File: config.mk
export PLATFORM = asap7
export DESIGN_NAME = mem_bus_arbiter
export DESIGN_NICKNAME = d
export VERILOG_FILES = /design/src/rtl/mem_bus_arbiter.sv
export SDC_FILE = /design/constraint.sdc
export NUM_CORES = 1
export LEC_CHECK = 0
export ABC_AREA = 1
export BUFFER_PORTS_ARGS = -buffer_cell BUFx2_ASAP7_75t_R
export CAP_MARGIN = 20
export CORE_UTILIZATION = 44
export CORNER = TC
export CTS_CLUSTER_SIZE = 8
export DETAILED_ROUTE_END_ITERATION = 8
export PLACE_DENSITY = 0.95
export SYNTH_ARGS = -nofsm -noshare
export SYNTH_HDL_FRONTEND = slang
export SYNTH_SLANG_ARGS = --single-unit
File: constraint.sdc
# times in ps, capacitances in fF
create_clock -name clock -period 374 [get_ports clock]
set_input_delay 56.1 -clock clock [delete_from_list [all_inputs] [get_ports clock]]
set_output_delay 56.1 -clock clock [all_outputs]
set_load 1 [all_outputs]
File: src/rtl/mem_bus_arbiter.sv
// Two-master arbiter for the single-port main memory: registered ownership,
// per-owner lock for atomic sequences, and a bounded-wait forced handoff.
module mem_bus_arbiter #(
    parameter int ADDR_W   = 16,
    parameter int DATA_W   = 8,
    parameter int MAX_WAIT = 4
) (
    input  logic              clock,
    input  logic              reset,
    input  logic              req0,
    input  logic              lock0,
    input  logic [ADDR_W-1:0] addr0,
    input  logic              we0,
    input  logic [DATA_W-1:0] wdata0,
    output logic              gnt0,
    input  logic              req1,
    input  logic              lock1,
    input  logic [ADDR_W-1:0] addr1,
    input  logic              we1,
    input  logic [DATA_W-1:0] wdata1,
    output logic              gnt1,
    output logic [DATA_W-1:0] rdata,
    output logic [ADDR_W-1:0] mem_addr,
    output logic              mem_we,
    output logic [DATA_W-1:0] mem_wdata,
    input  logic [DATA_W-1:0] mem_rdata,
    output logic              busy
);

    localparam int CNT_W = $clog2(MAX_WAIT) + 1;

    typedef enum logic [1:0] {
        OWN_NONE = 2'd0,
        OWN_M0   = 2'd1,
        OWN_M1   = 2'd2
    } owner_t;

    owner_t            owner;
    owner_t            owner_nxt;
    owner_t            last_owner;
    logic [CNT_W-1:0]  wait_cnt;
    logic              wait_hit;
    logic              other_req;

    assign wait_hit  = (wait_cnt >= CNT_W'(MAX_WAIT - 1));
    assign other_req = ((owner == OWN_M0) && req1) || ((owner == OWN_M1) && req0);

    // Lock only holds the bus while the owner keeps requesting; an
    // unlocked owner yields once the other side has waited long enough.
    always_comb begin
        owner_nxt = owner;
        unique case (owner)
            OWN_NONE: begin
                if (req0 && req1)
                    owner_nxt = (last_owner == OWN_M1) ? OWN_M0 : OWN_M1;
                else if (req0)
                    owner_nxt = OWN_M0;
                else if (req1)
                    owner_nxt = OWN_M1;
                else
                    owner_nxt = OWN_NONE;
            end
            OWN_M0: begin
                if (req0) begin
                    if (!lock0 && req1 && wait_hit)
                        owner_nxt = OWN_M1;
                end else begin
                    owner_nxt = req1 ? OWN_M1 : OWN_NONE;
                end
            end
            OWN_M1: begin
                if (req1) begin
                    if (!lock1 && req0 && wait_hit)
                        owner_nxt = OWN_M0;
                end else begin
                    owner_nxt = req0 ? OWN_M0 : OWN_NONE;
                end
            end
            default: owner_nxt = OWN_NONE;
        endcase
    end

    always_ff @(posedge clock or negedge reset) begin
        if (!reset) begin
            owner      <= OWN_NONE;
            last_owner <= OWN_M1;
            wait_cnt   <= '0;
            gnt0       <= 1'b0;
            gnt1       <= 1'b0;
            busy       <= 1'b0;
        end else begin
            owner <= owner_nxt;
            gnt0  <= (owner_nxt == OWN_M0);
            gnt1  <= (owner_nxt == OWN_M1);
            busy  <= (owner_nxt != OWN_NONE);
            if (owner_nxt != OWN_NONE)
                last_owner <= owner_nxt;
            if ((owner_nxt != owner) || !other_req)
                wait_cnt <= '0;
            else if (wait_cnt != {CNT_W{1'b1}})
                wait_cnt <= wait_cnt + 1'b1;
        end
    end

    // Non-owner inputs never reach the memory port; reset forces it quiet
    // so an in-flight write cannot commit.
    always_comb begin
        mem_addr  = '0;
        mem_we    = 1'b0;
        mem_wdata = '0;
        if (reset) begin
            unique case (owner)
                OWN_M0: begin
                    mem_addr  = addr0;
                    mem_we    = we0 && req0;
                    mem_wdata = wdata0;
                end
                OWN_M1: begin
                    mem_addr  = addr1;
                    mem_we    = we1 && req1;
                    mem_wdata = wdata1;
                end
                default: begin
                    mem_addr  = '0;
                    mem_we    = 1'b0;
                    mem_wdata = '0;
                end
            endcase
        end
    end

    assign rdata = mem_rdata;

endmodule

==> impl_results.md, run 1 <==
- Crit path time final: around 330 ps
- Syn Inst Count: between 100 and 150
- Max_slew headroom: 0.6571
- DP HPWL: around 330 µm
- Req. time, crit path: about 320 ps
- Hold_buf cts: 0
- Max-slew violations: 0
- Crit Path Max Fanout: 25
- Num rows: 21
- Seq/Total Area, Yosys: 0.2010
- Die width: between 7 and 8 µm
- RSZ-0062 raised after global routing: false
- Status: finished, final reports clean
- Area contributors post-synth: AO22x1 21%, DFFASRHQNx1 20%, AND2x2 16%, BUFx2 6.8%, NOR2x1 4.6%
- Worst-path clk slew: roughly 14 ps
- Root buf cell: BUFx2
- M3 Wirelength: 149 µm
- TritonCTS clock tree: built
- Clock Latency Late Sink: about 36 ps
- DR WL/cell: between 1.5 and 2 µm
- Final global-route overflow total: 0
- Starting Density: 0.4606
- Critical Path Source Type: flop
- Register bit total from synthesis: 8
- Die area: between 60 and 70 µm²
- Cell area power density: ~10000 mW/mm²
- Final ANT Viol Nets: 0
- Async S/R FF share, synth: 1.000
- Max Freq: 2986 MHz
- Port buffer count: 83
- Post-synth top cells: 27 x AND2x2, 24 x AO22x1, 14 x BUFx2
- Share of cells above drive strength 1: 0.6404
- Drt first-iter violations: 5
- I/O Pins: 100
- N_diodes: 0
- Leak pwr: around 17 nW
- Max-Cap Viols: 0
- Yosys top cell area share: 0.2087
- CP bufs+invs: 3
- Largest net degree at the start of global routing: 34
- Cell chain of the critical path: INVx6, NAND2x1, INVx2, AO22x1, AND2x2, BUFx2
- Unique cell type count in the Yosys netlist: 27
- Most frequent cell after synthesis: AND2x2
- Vias per cell: about 5.6
- Layout area overhead: 41.74%
- Pre-Repair DR Iteration Count: 3
- Tcrit/Tclk final: 0.8954
- Post-synth top area cell: AO22x1
- Residual DRC: 0
- CTS Buf Count: 3
- M2 wire length: 112 µm
- Primary FF master, synth: DFFASRHQNx1
- Post_cts resized: 0
- CP endpoint kind: output pin
- M4 WL post-DR: between 70 and 80 µm
- Hold Crit Class: in2async
- Synth warnings: 1
- First-pass GRT wire length: roughly 570 µm
- Kind of critical path: reg2out
- Detailed Route WL: about 370 µm
- Total number of vias: approximately 1400
- # Post-CTS Setup Buffers: 0
- Setup TNS: 0 ps
- Placed Cells: roughly 240
- Slowest cell on the critical path: DFFASRHQNx1
- Setup Skew: 1.989 ps
- CP top delay family: flip-flops
- Synthesized cell area: approximately 15 µm²
- Vias in the first global route: ~1300
- Nets@finish: about 270
- Fin cells: around 250
- Endpoints failing hold: 0
- Worst EP arrival: between 200 and 300 ps
- Worst slew pin tran: between 100 and 150 ps
- Tot GR Track Use: 0.07238
- Routability cong.: a little over 0.5
- H-tree Lvls: 1
- Clk sinks: 8
- Setup violations, final: 0
- Mean Syn Cell Area: 0.1198 µm²
- CTS Buffer Depth: 2
- Max VDD drop: ~0.0065 V
- Total power: approximately 0.22 mW
- CORE AREA: ~33 µm²
- Die span in y: 7.856 µm
- Max stage delay on crit path: slightly below 90 ps
## layer usage
layer,up-vias,track usage,share of wire
M1,561,-,-
M2,652,0.1562,0.30
M3,106,0.1356,0.40
M4,45,0.03056,0.21
M5,4,0.03458,0.078
M6,0,0.001058,0
M7,-,0,0
## power by group
part | internal [mW] | switching (mW)
registers | 0.0360 | 0.00956
logic | 0.0822 | 0.0785
clock network | 0.00816 | 0.00749
## registers in the layout (all words and copies together), names as in the netlist
register,count
owner,1
gnt1,1
wait_cnt,3
last_owner,2
busy,1
## per-stage QoR
stage	util	hold WS, ps	cell area [µm²]	setup slack, ps
after floorplan	-	29.43	15.40	96.88
after global placement	0.6458	62.11	21.16	55.59
after detailed placement	0.6458	62.00	21.16	52.84
after CTS	0.6524	33.81	21.37	11.51
after global routing	0.6529	32.45	21.39	25.20
final	0.6529	31.76	21.39	39.12
## layout by cell type, fill, tap and decap left out, types with 2 or more instances in the layout
cell	count
AO22x1	24
OAI21x1	4
INVx2	5
NAND2x2	3
NOR2x1	8
DFFASRHQNx1	8
NOR2x2	2
INVx1	7
AOI21x1	3
TIEHIx1	8
NAND2x1	4
BUFx2	86
OA21x2	2
NAND3x1	2
AND2x2	27
## layout make-up
cell class / count / area (µm²)
Multi-Input combinational cell: 87 / 9.710
Tap cell: 42 / 1.225
Fill cell: 193 / 11.37
Sequential cell: 8 / 3.033
Tie cell: 8 / 0.3499
Clock buffer: 3 / 0.2187
Timing Repair Buffer: 84 / 6.138
Inverter: 13 / 0.7144
## final timing paths
kind	start	end	slack, ps	depth (start not counted)
worst max-delay path	gnt1$_DFF_PN0_	mem_wdata[7]	39	6
worst min-delay path	reset	last_owner[0]$_DFFE_PN0P_	32	1
worst max register to register	gnt1$_DFF_PN0_	wait_cnt[1]$_DFFE_PN0P_	99	8
worst min register to register	last_owner[0]$_DFFE_PN0P_	last_owner[0]$_DFFE_PN0P_	61	1
max in group asynchronous	reset	last_owner[1]$_DFFE_PN1P_	289	1
min in group clock	last_owner[0]$_DFFE_PN0P_	last_owner[0]$_DFFE_PN0P_	61	1
## logic make-up after synthesis
group / share of synthesized area
simple gates: 0.3372
compound gates: 0.3063
buf+inv: 0.1527
flops: 0.2010
other cells: 0.002899
Power figures use the tool's default switching activity.
==> run 2, diff against run 1 <==
==> constraint.sdc (replaced) <==
# times in ps, capacitances in fF
create_clock -name clock -period 410 [get_ports clock]
set_input_delay 61.5 -clock clock [delete_from_list [all_inputs] [get_ports clock]]
set_output_delay 61.5 -clock clock [all_outputs]
set_load 1 [all_outputs]
==> run 2 against run 1 <==
  * Global-route usage shrank 0.12 points
  * Clock skew about the same
  * Utilization about the same
  * Via count did not move
  * Sequential power down 9.0%
  * Clock power fell by 9%
  * Cell count stayed put
  * Worst hold slack better by 5.2 ps
  * Clock-buffer cell count unchanged
  * Die area stayed put
==> impl_results.md, run 2 (synthesis gave the netlist of run 1 again) <==
- Status: finished, final reports clean
- DR WL/cell: 1.494 µm (-1.3%)
- Crit path time final: around 370 ps
- Placed Cells: 242 (unchanged)
- Register area: 3.033 µm² (unchanged)
- Biggest register: wait_cnt
- GR Util M3: 0.1293 (-0.006383)
- Worst R2R Start: gnt1$_DFF_PN0_
- Hold Crit Class: in2async
- Biggest regs: wait_cnt (3), last_owner (2)
- Most used routing layer: M2
- Max reg flops: 3 (unchanged)
- RSZ-0062 raised after global routing: false
- CORE AREA: 32.76 µm² (unchanged)
- Critical R2R Capture: wait_cnt[1]$_DFFE_PN0P_
- H-tree Lvls: 1 (unchanged)
- Layout Utilization: 0.6524 (about the same)
- Detailed Route WL: 366 µm (-1.3%)
- Most frequent cells in the layout: 86 x BUFx2, 27 x AND2x2, 24 x AO22x1
- DP Area: 21.16 µm² (unchanged)
- Tcrit/Tclk final: 0.8966
- Setup violations, final: 0 (unchanged)
- N_diodes: 0 (unchanged)
- Die span in y: 7.856 µm (unchanged)
- Max VDD drop: 0.006058 V (-6.9%)
- TritonCTS clock tree: built
- Final global-route overflow total: 0 (unchanged)
- Footprint of the multi-input gates: 9.710 µm² (unchanged)
- Fill cells: 187 (-3.1%)
- CTS Buf Count: 3 (unchanged)
- Max stage delay on crit path: 87 ps (about the same)
- GR Layer Usage M2: 0.1518 (-0.004372)
- Final ANT Viol Nets: 0 (unchanged)
- Most common cell after layout, fill and taps aside: BUFx2
- Worst-path clk slew: 14 ps (about the same)
- Port buffer count: 83 (unchanged)
- CTS Buffer Depth: 2 (unchanged)
- Finished Cell Area: 21.37 µm² (about the same)
- Leak pwr: 17.13 nW (-0.19%)
- Critical Path Source Type: flop
- Drt first-iter violations: 23 (+18)
- Crit Path Max Fanout: 25 (unchanged)
- Kind of critical path: reg2out
- CP endpoint kind: output pin
- Hold_buf cts: 0 (unchanged)
- Layout area overhead: 41.65% (about the same)
- Max-slew violations: 0 (unchanged)
- Clk sinks: 8 (unchanged)
- Final hold slack: 37.01 ps (+5.248 ps)
- Max Freq: around 2700 MHz
- Reg2Reg Depth: 7 (-1)
- Root buf cell: BUFx2
- Pre-CTS WS: 83.81 ps (+30.97 ps)
- Cell chain of the critical path: INVx6, NAND2x1, INVx1, AO22x1, AND2x2, BUFx2
- Post_cts resized: 0 (unchanged)
- Endpoints failing hold: 0 (unchanged)
- Clock Latency Late Sink: 36 ps (about the same)
- Die area: 61.72 µm² (unchanged)
- Starting Density: 0.4606 (unchanged)
- Fin cells: 245 (unchanged)
- First-pass GRT wire length: 564 µm (-1.2%)
- Largest net degree at the start of global routing: 34 (unchanged)
- Share of cells above drive strength 1: 0.6355 (-0.004926)
- Vias per cell: 5.584 (unchanged)
- Die width: 7.856 µm (unchanged)
- Worst EP arrival: 306 ps (+27 ps)
- Cell area power density: 9456 mW/mm² (-8.8%)
- Vias in the first global route: 1303 (-1.6%)
- Max_slew headroom: 0.6122 (-0.04481)
- Worst slew pin tran: 124.1 ps (+14.34 ps)
- Setup Skew: 2.024 ps (+0.03509 ps)
- Routability cong.: 0.5122 (unchanged)
- Final worst-path setup slack: 42.41 ps (+3.293 ps)
- M4 GRT Util: 0.03611 (+0.005556)
- Total number of vias: 1368 (unchanged)
- Max-Cap Viols: 0 (unchanged)
- Setup TNS: 0 ps (unchanged)
- Total power: 0.2021 mW (-8.9%)
- Num rows: 21 (unchanged)
- Reg2reg setup slack: 123 ps (+25 ps)
- Nets@finish: 269 (unchanged)
- Pre-Repair DR Iteration Count: 3 (unchanged)
- Req. time, crit path: 349 ps (+31 ps)
- Slowest cell on the critical path: DFFASRHQNx1
- DP HPWL: 324.2 µm (-0.92%)
- I/O Pins: 100 (unchanged)
- Tot GR Track Use: 0.07117 (-0.001210)
- # Post-CTS Setup Buffers: 0 (unchanged)
- Residual DRC: 0 (unchanged)
## run 2: layout make-up
class | count | share of cell area
tap | 42 | 0.05730
timing repair buffer | 84 | 0.2872
inverter | 13 | 0.03274
sequential | 8 | 0.1419
clock buffer | 3 | 0.01023
tie | 8 | 0.01637
multi-input combinational | 87 | 0.4543
## run 2: how the worst max path moves through the flow
| stage | startpoint | to |
|---|---|---|
| floorplan | gnt1$_DFF_PN0_ | mem_addr[0] |
| global placement | gnt1$_DFF_PN0_ | mem_wdata[2] |
| detailed placement | gnt1$_DFF_PN0_ | mem_wdata[2] |
| CTS | gnt1$_DFF_PN0_ | mem_wdata[2] |
| global route | gnt1$_DFF_PN0_ | mem_addr[11] |
| finish | gnt1$_DFF_PN0_ | mem_addr[11] |
## run 2: report_power, final
| group | internal, mW | leakage [nW] | switching, mW |
|---|---|---|---|
| sequential | 0.0328 | 1.31 | 0.00871 |
| combinational | 0.0751 | 15.6 | 0.0712 |
| clock | 0.00745 | 0.205 | 0.00683 |
## run 2: critical path, delay by kind of cell (launching register included)
family / cells / cell delay [ps]
compound gates: 1 / 48
buf+inv: 3 / 92
flops: 1 / 87
simple gates: 2 / 40
## run 2: per-layer routing
metal / vias to the layer above / routed length (µm)
M6: 0 / 0
M1: 561 / -
M3: 106 / 143
M2: 652 / 111
M5: 2 / 30
M4: 47 / 81
M7: - / 0
